===== src/rtl/nibble_serial_add_ctrl.sv =====
// Serial adder sequencer: drives an external 4-bit adder slice one nibble per clock,
// LSB nibble first, and carries between nibbles through an internal flop.
module nibble_serial_add_ctrl #(
   parameter int NIBBLES = 4
) (
   input  logic                   clk,
   input  logic                   rst_n,
   input  logic                   start,
   input  logic [4*NIBBLES-1:0]   op_a,
   input  logic [4*NIBBLES-1:0]   op_b,
   input  logic                   cin,
   output logic [3:0]             add_a,
   output logic [3:0]             add_b,
   output logic                   add_ci,
   input  logic [3:0]             add_s,
   input  logic                   add_co,
   output logic                   busy,
   output logic                   done,
   output logic [4*NIBBLES-1:0]   sum,
   output logic                   cout
);

   localparam int W     = 4 * NIBBLES;
   localparam int IDX_W = (NIBBLES > 1) ? $clog2(NIBBLES) : 1;
   localparam logic [IDX_W-1:0] LAST_IDX = IDX_W'(NIBBLES - 1);

   typedef enum logic [1:0] {
      S_IDLE = 2'd0,
      S_RUN  = 2'd1,
      S_DONE = 2'd2
   } state_t;

   state_t           state_q, state_d;
   logic [W-1:0]     a_q, a_d;
   logic [W-1:0]     b_q, b_d;
   logic             cin_q, cin_d;
   logic             carry_q, carry_d;
   logic [IDX_W-1:0] idx_q, idx_d;
   logic [W-1:0]     sum_q, sum_d;
   logic             cout_q, cout_d;

   always_ff @(posedge clk or negedge rst_n) begin
      if (!rst_n) begin
         state_q <= S_IDLE;
         a_q     <= '0;
         b_q     <= '0;
         cin_q   <= 1'b0;
         carry_q <= 1'b0;
         idx_q   <= '0;
         sum_q   <= '0;
         cout_q  <= 1'b0;
      end else begin
         state_q <= state_d;
         a_q     <= a_d;
         b_q     <= b_d;
         cin_q   <= cin_d;
         carry_q <= carry_d;
         idx_q   <= idx_d;
         sum_q   <= sum_d;
         cout_q  <= cout_d;
      end
   end

   always_comb begin
      state_d = state_q;
      a_d     = a_q;
      b_d     = b_q;
      cin_d   = cin_q;
      carry_d = carry_q;
      idx_d   = idx_q;
      sum_d   = sum_q;
      cout_d  = cout_q;
      add_a   = 4'h0;
      add_b   = 4'h0;
      add_ci  = 1'b0;

      unique case (state_q)
         S_IDLE: begin
            if (start) begin
               a_d     = op_a;
               b_d     = op_b;
               cin_d   = cin;
               idx_d   = '0;
               state_d = S_RUN;
            end
         end
         S_RUN: begin
            // Constant-index nibble mux keeps the slice select free of out-of-range reads.
            for (int i = 0; i < NIBBLES; i++) begin
               if (idx_q == IDX_W'(i)) begin
                  add_a                = a_q[4*i +: 4];
                  add_b                = b_q[4*i +: 4];
                  add_ci               = (i == 0) ? cin_q : carry_q;
                  sum_d[4*i +: 4]      = add_s;
               end
            end
            carry_d = add_co;
            if (idx_q == LAST_IDX) begin
               cout_d  = add_co;
               idx_d   = '0;
               state_d = S_DONE;
            end else begin
               idx_d = idx_q + IDX_W'(1);
            end
         end
         S_DONE: begin
            state_d = S_IDLE;
         end
         default: begin
            state_d = S_IDLE;
         end
      endcase
   end

   assign busy = (state_q != S_IDLE);
   assign done = (state_q == S_DONE);
   assign sum  = sum_q;
   assign cout = cout_q;

endmodule


===== config.mk =====
export PLATFORM = asap7
export DESIGN_NAME = nibble_serial_add_ctrl
export DESIGN_NICKNAME = d
export VERILOG_FILES = /design/src/rtl/nibble_serial_add_ctrl.sv
export SDC_FILE = /design/constraint.sdc
export NUM_CORES = 1
export LEC_CHECK = 0
export BUFFER_PORTS_ARGS = -buffer_cell BUFx4_ASAP7_75t_R
export CAP_MARGIN = 40
export CELL_PAD_IN_SITES_DETAIL_PLACEMENT = 0
export CELL_PAD_IN_SITES_GLOBAL_PLACEMENT = 1
export CORE_ASPECT_RATIO = 2
export CORE_MARGIN = 0.75
export CORE_UTILIZATION = 47
export CORNER = WC
export CTS_CLUSTER_DIAMETER = 30
export DETAILED_ROUTE_END_ITERATION = 7
export GPL_TIMING_DRIVEN = 0
export PLACE_DENSITY_LB_ADDON = 0.1
export REMOVE_ABC_BUFFERS = 1
export SLEW_MARGIN = 25
export SYNTH_ARGS = -nofsm -noshare
export SYNTH_HDL_FRONTEND = slang
export SYNTH_SLANG_ARGS = --single-unit
export TNS_END_PERCENT = 1

===== constraint.sdc =====
# times in ps, capacitances in fF
create_clock -name clk -period 670 [get_ports clk]
set_input_delay 33.5 -clock clk [delete_from_list [all_inputs] [get_ports clk]]
set_output_delay 33.5 -clock clk [all_outputs]
set_load 2 [all_outputs]

==> results.ini, run 1 <==
[grt]
grt_pass1_wl_um=1260
grt-ovfl-total=0
track_usage=0.0845
grt_max_degree=68
grt_pass1_vias=2862

[sta]
fin_tns_setup_ps=0
whs_ps=-1.21
finClkSkew_ps=5.41
finalCriticalPeriod_ps=558
drv_slew=0
fmax_ghz=1.79
rsz0062_at_grt=no
tightest_slew_ps=206
final-hold-violation-count=3
relSlewSlack=0.357
setup_violations=0
period_share=0.832

[setup_path]
crit_arrival_ps=524
start_kind=flip-flop
crit_path_max_fanout=18
slowest_delay_ps=158
path_cells=INVx2, AND3x1, AO33x2, BUFx4
timing.critical_path.depth=4
ff2ff_path_depth=6
worstSetupPathType=reg2out
cp_top_family=flip-flops
crit_required_ps=637
critical_path_buf_inv_count=2
ff2ff_setup_slack_ps=248
cp-end-kind=output port
cpMaxStageDelayCell=DFFASRHQNx1
timing.rr.start=state_q[1]
rr_endpoint=b_q[9]

[logic_synthesis]
synthSimpleGateAreaFrac=0.227
synth.distinct_cells=28
yosysMostFrequentCell=DFFASRHQNx1
synth_area_um2=40.0
yosysTopAreaCellShare=0.521
synth_compound_area_frac=0.165
synth_comb_area_leader=simple AND/OR/NAND/NOR gates
synth_common_cells=55 x DFFASRHQNx1, 35 x AO21x1, 35 x NAND2x1, 34 x NOR2x1, 20 x INVx1
syn_inst=261
synth_top_cell_by_area=DFFASRHQNx1
synthAdderAreaFrac=0
synth_xor_area_frac=0
synth-main-ff-cell=DFFASRHQNx1
async_flop_share=1.00
ys_ff_latch=55
ys_warn_count=1
postSynthAreaPerCell_um2=0.153
yosys-top-cells-area=DFFASRHQNx1 52%, AO21x1 7.6%, NAND2x1 7.6%
yosysSeqAreaShare=0.521

[die]
io_pins=69
rows=48
start_util=0.477
die_h_um=14.6
core-area_um2=84.0
die_width_um=8.03
die_area_um2=117

[clock_tree]
clockRootBuffer=BUFx4
cts_made_buffers=5
clk_pin_slew_ps=42
cts_max_level=2
cts.sinks=55
insertion_delay_ps=85
ctsResizeCount=0
hold_buffers=35
cts_setup_buffers=0
clockBufferDepth=2
cts_tree=done

[placement]
dp_hpwl_um=526
portBuffers=68
gp_congestion=0.528
postPlaceCellArea_um2=50.8

[detailed_routing]
drt_pre_antenna_iters=3
wirelength_um=745
post-route-drc-count=0
ant_nets=0
drt_iter0_markers=73
via_count=2922
vias_per_cell=5.70
wl_per_cell_um=1.45

[hold_path]
worstHoldPathType=in2async

[final_layout]
n_antenna_cell=0
multi_input_comb_area_um2=15.7
fillers=460
layout.nets=457
design_area_um2=54.8
syn_to_final_growth_pct=37.0
regArea_um2=20.8
drive_gt1_frac=0.369

[outcome]
violations=negative hold slack
status=finished with violations

[run]
maxCapViolations=0

[power]
peakVddDrop_v=0.00206
p_total_w=0.000431
p_leak_nw=517
power_density_nw_per_um2=7860

==> area by class of cell <==
type / count / area share
clock buffer: 8 / 0.0157
inverter: 24 / 0.0210
multi-input combinational: 162 / 0.286
sequential: 55 / 0.380
tap: 96 / 0.0511
tie: 55 / 0.0439
timing repair buffer: 113 / 0.202
==> worst max path at each step <==
stage	start	endpoint	slack (ps)
floorplan	idx_q[1]	add_a[3]	157
global placement	idx_q[1]	add_a[3]	34
detailed placement	state_q[0]	add_a[2]	210
CTS	state_q[0]	add_a[2]	107
global route	state_q[0]	add_a[2]	86
finish	state_q[0]	add_a[2]	112
==> where the power goes <==
group / switching, W / internal (W) / total [W]
clock network: 0.0000221 / 0.0000177 / 0.0000399
registers: 0.0000315 / 0.000131 / 0.000163
logic: 0.000102 / 0.000126 / 0.000228
total: 0.000156 / 0.000275 / 0.000431
==> layout by cell type, fill, tap and decap left out, drive strengths merged <==
cell,n
AO221,1
TIEHI,55
NAND2,35
OR3,1
AOI211,1
AO33,8
AND2,2
AO21,44
NOR2,34
BUF,121
OAI21,2
OA21,9
OR4,1
OR5,8
AND5,4
AND3,5
AND4,7
INV,24
DFFASRHQN,55
==> worst reg2reg max path: cells and delay by family, from the launching register on <==
family | cells | stage delay (ps)
AOI/OAI and AO/OA | 1 | 26
buffers and inverters | 3 | 149
DFF | 1 | 133
and+or+nand+nor | 2 | 88
==> registers in the layout (all words and copies together), names as in the netlist <==
register	count
carry_q	1
sum	16
state_q	2
cout	1
a_q	16
cin_q	1
idx_q	2
b_q	16
==> cell families after synthesis <==
| logic type | count (synthesis) |
|---|---|
| AOI/OAI and AO/OA | 65 |
| buffers and inverters | 43 |
| and+or+nand+nor | 97 |
| other | 1 |
| DFF | 55 |
==> stage by stage <==
step	hold WS [ps]	util	std cells	setup slack [ps]
floorplan	5.25	-	296	157
finish	-1.21	0.653	513	112
global route	3.63	0.653	513	86.4
detailed placement	81.9	0.605	467	210
global placement	81.6	0.593	460	33.7
CTS	2.46	0.645	510	107
==> metal layers <==
metal  vias up  GRT usage  wire (um)
M6           0          0          0
M1        1143          -          -
M4          47     0.0220         57
M3         166      0.182        388
M7           -          0          0
M5           0     0.0339         31
M2        1566      0.174        268
Note: power is estimated with default switching activity, not from simulation.
==> run 2: changes to the inputs <==
ABC_AREA = 1   (was not set)
CORE_UTILIZATION = 41   (was 47)
clock period = 463 ps   (was 670 ps; I/O delays follow)
==> results.ini, run 2 <==
[grt]
grt_pass1_wl_um=1400
track_usage=0.0763
grt_pass1_vias=3216
grt-ovfl-total=0
grt_max_degree=31

[setup_path]
critical_path_buf_inv_count=4
ff2ff_path_depth=6
crit_path_max_fanout=5
crit_arrival_ps=419
crit_required_ps=440
worstSetupPathType=reg2out
cp_top_family=buffers and inverters
rr_endpoint=a_q[7]
slowest_delay_ps=109
ff2ff_setup_slack_ps=49
path_cells=BUFx2, BUFx6f, BUFx4f, NOR3x1, NOR2x1, AOI21x1, BUFx4
cpMaxStageDelayCell=DFFASRHQNx1
crit_start=idx_q[1]
start_kind=flip-flop
cp-end-kind=output port
timing.rr.start=state_q[1]

[final_layout]
syn_to_final_growth_pct=44.6
design_area_um2=64.5
final_cells=611
drive_gt1_frac=0.384
fillers=636
mostFrequentLayoutCells=85 x BUFx2, 73 x BUFx4, 55 x DFFASRHQNx1, 55 x TIEHIx1, 53 x NAND2x1
final_common_cell=BUFx2
n_antenna_cell=0
layout.nets=543

[placement]
portBuffers=68
postPlaceCellArea_um2=57.0
dp_hpwl_um=612
gp_congestion=0.545
place_inst=516
pre_cts_slack_ps=44.0

[sta]
finalCriticalPeriod_ps=442
drv_slew=0
tightest_slew_ps=177
final-hold-violation-count=0
setup_violations=0
rsz0062_at_grt=no
period_share=0.955
fmax_ghz=2.26
finClkSkew_ps=5.61
setup_ws_ps=20.7
fin_tns_setup_ps=0
relSlewSlack=0.447

[logic_synthesis]
async_flop_share=1.00
postSynthAreaPerCell_um2=0.155
synth_top_cell_by_area=DFFASRHQNx1
yosysSeqAreaShare=0.467
synth_comb_area_leader=simple AND/OR/NAND/NOR gates
yosysTopAreaCellShare=0.467
syn_inst=288
synth_compound_area_frac=0.161
ys_ff_latch=55
synth.distinct_cells=21
synthAdderAreaFrac=0
synth_area_um2=44.6
synth_common_cells=55 x DFFASRHQNx1, 53 x NAND2x1, 42 x OAI21x1, 33 x NOR2x1, 27 x INVx1
yosysMostFrequentCell=DFFASRHQNx1
yosys-top-cells-area=DFFASRHQNx1 47%, OAI21x1 11%, NAND2x1 10%
ys_warn_count=1
synth-main-ff-cell=DFFASRHQNx1
synthSimpleGateAreaFrac=0.294
synth_xor_area_frac=0

[clock_tree]
insertion_delay_ps=85
cts.sinks=55
clockRootBuffer=BUFx4
clockBufferDepth=2
cts_max_level=2
clk_pin_slew_ps=43
cts_tree=done
cts_made_buffers=5

[power]
peakVddDrop_v=0.00274
power_density_nw_per_um2=10400
p_leak_nw=631
p_total_w=0.000672

[die]
start_util=0.417
die_h_um=16.3
core-area_um2=107
die_width_um=8.88
io_pins=69
die_area_um2=144
rows=54

[hold_path]
min_path_cells=4
holdPathEnd=sum[14]
worstHoldPathType=in2reg
holdCritStartpoint=add_s[2]

[detailed_routing]
post-route-drc-count=0
vias_per_cell=5.16
wl_per_cell_um=1.34
ant_nets=0
drt_iter0_markers=52
via_count=3155
wirelength_um=819
drt_pre_antenna_iters=3

[run]
maxCapViolations=0

[outcome]
status=finished clean

==> run 2: cell families (layout without fill, tap and decap cells) <==
logic type | Yosys count | count (layout)
AND/OR/NAND/NOR | 124 | 124
buffers and inverters | 44 | 205
flip-flops | 55 | 55
other | 1 | 55
AO/OA/AOI/OAI | 64 | 64
==> run 2: worst max-delay path by stage <==
stage | endpoint | slack [ps] | cells past startpoint
global route | add_a[1] | 1 | 7
CTS | add_b[1] | -0.6 | 6
global placement | sum[9] | -220 | 5
finish | add_a[1] | 21 | 7
detailed placement | sum[10] | 44 | 6
floorplan | sum[10] | -139 | 5
==> run 2: worst register-to-register path: cells and delay by family, from the launching register on <==
kind	cells	stage delay [ps]
buffers and inverters	3	143
DFF	1	136
and+or+nand+nor	2	82
AOI/OAI and AO/OA	1	23
==> run 2: timing repair <==
action / in CTS / in global routing
setup buffers: 5 / 3
setup endpoints to repair: 9 / 9
resized for setup: 0 / 4
hold endpoints to repair: 102 / 8
pin swaps: 1 / 1
gates cloned: 0 / 0
hold buffers: 71 / 8
==> run 2: stage by stage <==
| stage | hold WS [ps] | utilization |
|---|---|---|
| 2_1_floorplan | -5.10 | - |
| 5_1_grt | 0.438 | 0.602 |
| 6_report | 1.88 | 0.602 |
| 3_3_place_gp | 72.2 | 0.513 |
| 4_1_cts | 0.435 | 0.593 |
| 3_5_place_dp | 72.4 | 0.532 |
==> run 2: per-layer routing <==
metal,up-vias,global-route usage,wire (um),share of wire
M1,1285,-,-,-
M2,1711,0.139,266,0.32
M3,118,0.183,480,0.59
M4,41,0.0200,47,0.057
M5,0,0.0239,26,0.032
M6,0,0,0,0
M7,-,0,0,0
==> run 2: area by class of cell <==
class	count	area [um2]	share of cell area
well taps	108	3.15	0.0488
clock buffers	8	0.933	0.0145
flip-flops and latches	55	20.8	0.323
inverters	28	1.33	0.0206
tie cells	55	2.41	0.0373
multi-input cells	188	20.3	0.315
repair buffers	169	15.5	0.241
==> run 2: power breakdown <==
part / internal (W) / switching [W] / total (W)
Combinational: 0.000177 / 0.000200 / 0.000377
Sequential: 0.000189 / 0.0000442 / 0.000233
Clock: 0.0000283 / 0.0000328 / 0.0000612
Total: 0.000395 / 0.000277 / 0.000672
==> run 3: changes to the inputs <==
CORE_UTILIZATION = 49   (was 41)
clock period = 540 ps   (was 463 ps; I/O delays follow)
==> results.ini, run 3 (synthesis gave the netlist of run 2 again) <==
[final_layout]
fillers=470
utilization=0.686
mostFrequentLayoutCells=73 x BUFx4, 55 x DFFASRHQNx1, 55 x TIEHIx1
syn_to_final_growth_pct=36.2
n_antenna_cell=0
layout.nets=500
drive_gt1_frac=0.322
design_area_um2=60.8
final_cells=557
final_common_cell=BUFx4

[placement]
dp_hpwl_um=591
place_inst=507
postPlaceCellArea_um2=56.7
portBuffers=68
gp_congestion=0.508

[grt]
grt-ovfl-total=0
track_usage=0.0847
grt_max_degree=55
grt_pass1_vias=2997
grt_pass1_wl_um=1330

[sta]
setup_violations=0
final-hold-violation-count=0
finalCriticalPeriod_ps=499
finClkSkew_ps=6.03
period_share=0.924
fmax_ghz=2.00
tightest_slew_ps=189
rsz0062_at_grt=no
relSlewSlack=0.409
drv_slew=0

[outcome]
status=finished clean

[run]
maxCapViolations=0

[hold_path]
worstHoldPathType=in2reg

[setup_path]
crit_arrival_ps=472
ff2ff_setup_slack_ps=128
crit_required_ps=513
crit_path_max_fanout=14
crit_start=idx_q[0]
rr_endpoint=sum[11]
cp-end-kind=output port
ff2ff_path_depth=6
timing.rr.start=idx_q[0]
start_kind=flip-flop
worstSetupPathType=reg2out
cp-endpoint=add_b[0]

[clock_tree]
ctsResizeCount=0
insertion_delay_ps=85
hold_buffers=41
cts.sinks=55
cts_tree=done
clk_pin_slew_ps=43
cts_made_buffers=5
clockRootBuffer=BUFx4
cts_max_level=2
clockBufferDepth=2
cts_setup_buffers=0

[die]
die_area_um2=124
die_h_um=15.0
core-area_um2=88.6
die_width_um=8.25
rows=49
io_pins=69
start_util=0.504

[detailed_routing]
drt_iter0_markers=15
wirelength_um=773
vias_per_cell=5.24
wl_per_cell_um=1.39
drt_pre_antenna_iters=2
ant_nets=0
via_count=2920
post-route-drc-count=0

[power]
power_density_nw_per_um2=9180
p_leak_nw=582
peakVddDrop_v=0.00221

[run 3: critical path, cell delays in order, from the launching register on]
cell and delay (ps):
DFFASRHQNx1 138, BUFx6f 50, NAND2x2 62, NOR2x1 38
NOR2x1 25, AOI21x1 19, BUFx4 51
[run 3: metrics by stage]
stage                     setup TNS [ps]  worst slack, ps  hold slack [ps]  total power, W
final                                  0             41.2             3.25        0.000558
after floorplan                     -261            -62.1            -1.25        0.000410
after detailed placement               0              132             76.3        0.000509
after CTS                              0             34.6            0.949        0.000564
after global placement             -1815             -138             75.4        0.000489
after global routing                   0             18.1            0.333        0.000582
[run 3: power breakdown]
| part | switching [W] | internal [W] | leakage, nW |
|---|---|---|---|
| clock network | 0.0000278 | 0.0000241 | 15.8 |
| registers | 0.0000399 | 0.000162 | 130 |
| logic | 0.000164 | 0.000139 | 436 |
[run 3: area by class of cell]
type                       count  area (um2)  share of cell area
clock buffer                   7       0.889              0.0146
multi-input combinational    188        20.3               0.334
tie                           55        2.41              0.0396
timing repair buffer         126        12.2               0.200
sequential                    55        20.8               0.343
tap                           98        2.86              0.0470
inverter                      28        1.27              0.0209
[run 3: how the worst min path moves through the flow]
stage | startpoint | endpoint | slack (ps) | cells past startpoint
after floorplan | rst_n | a_q[0] | -1 | 0
after global placement | add_s[1] | sum[13] | 75 | 3
after detailed placement | op_b[4] | b_q[4] | 76 | 3
after CTS | op_b[15] | b_q[15] | 0.9 | 4
after global routing | op_a[0] | a_q[0] | 0.3 | 4
final | op_a[3] | a_q[3] | 3 | 4
[run 3: per-layer routing]
layer	track usage	wire length (um)
M2	0.158	252
M3	0.200	455
M4	0.0224	40
M5	0.0267	24
M6	0	0
M7	0	0
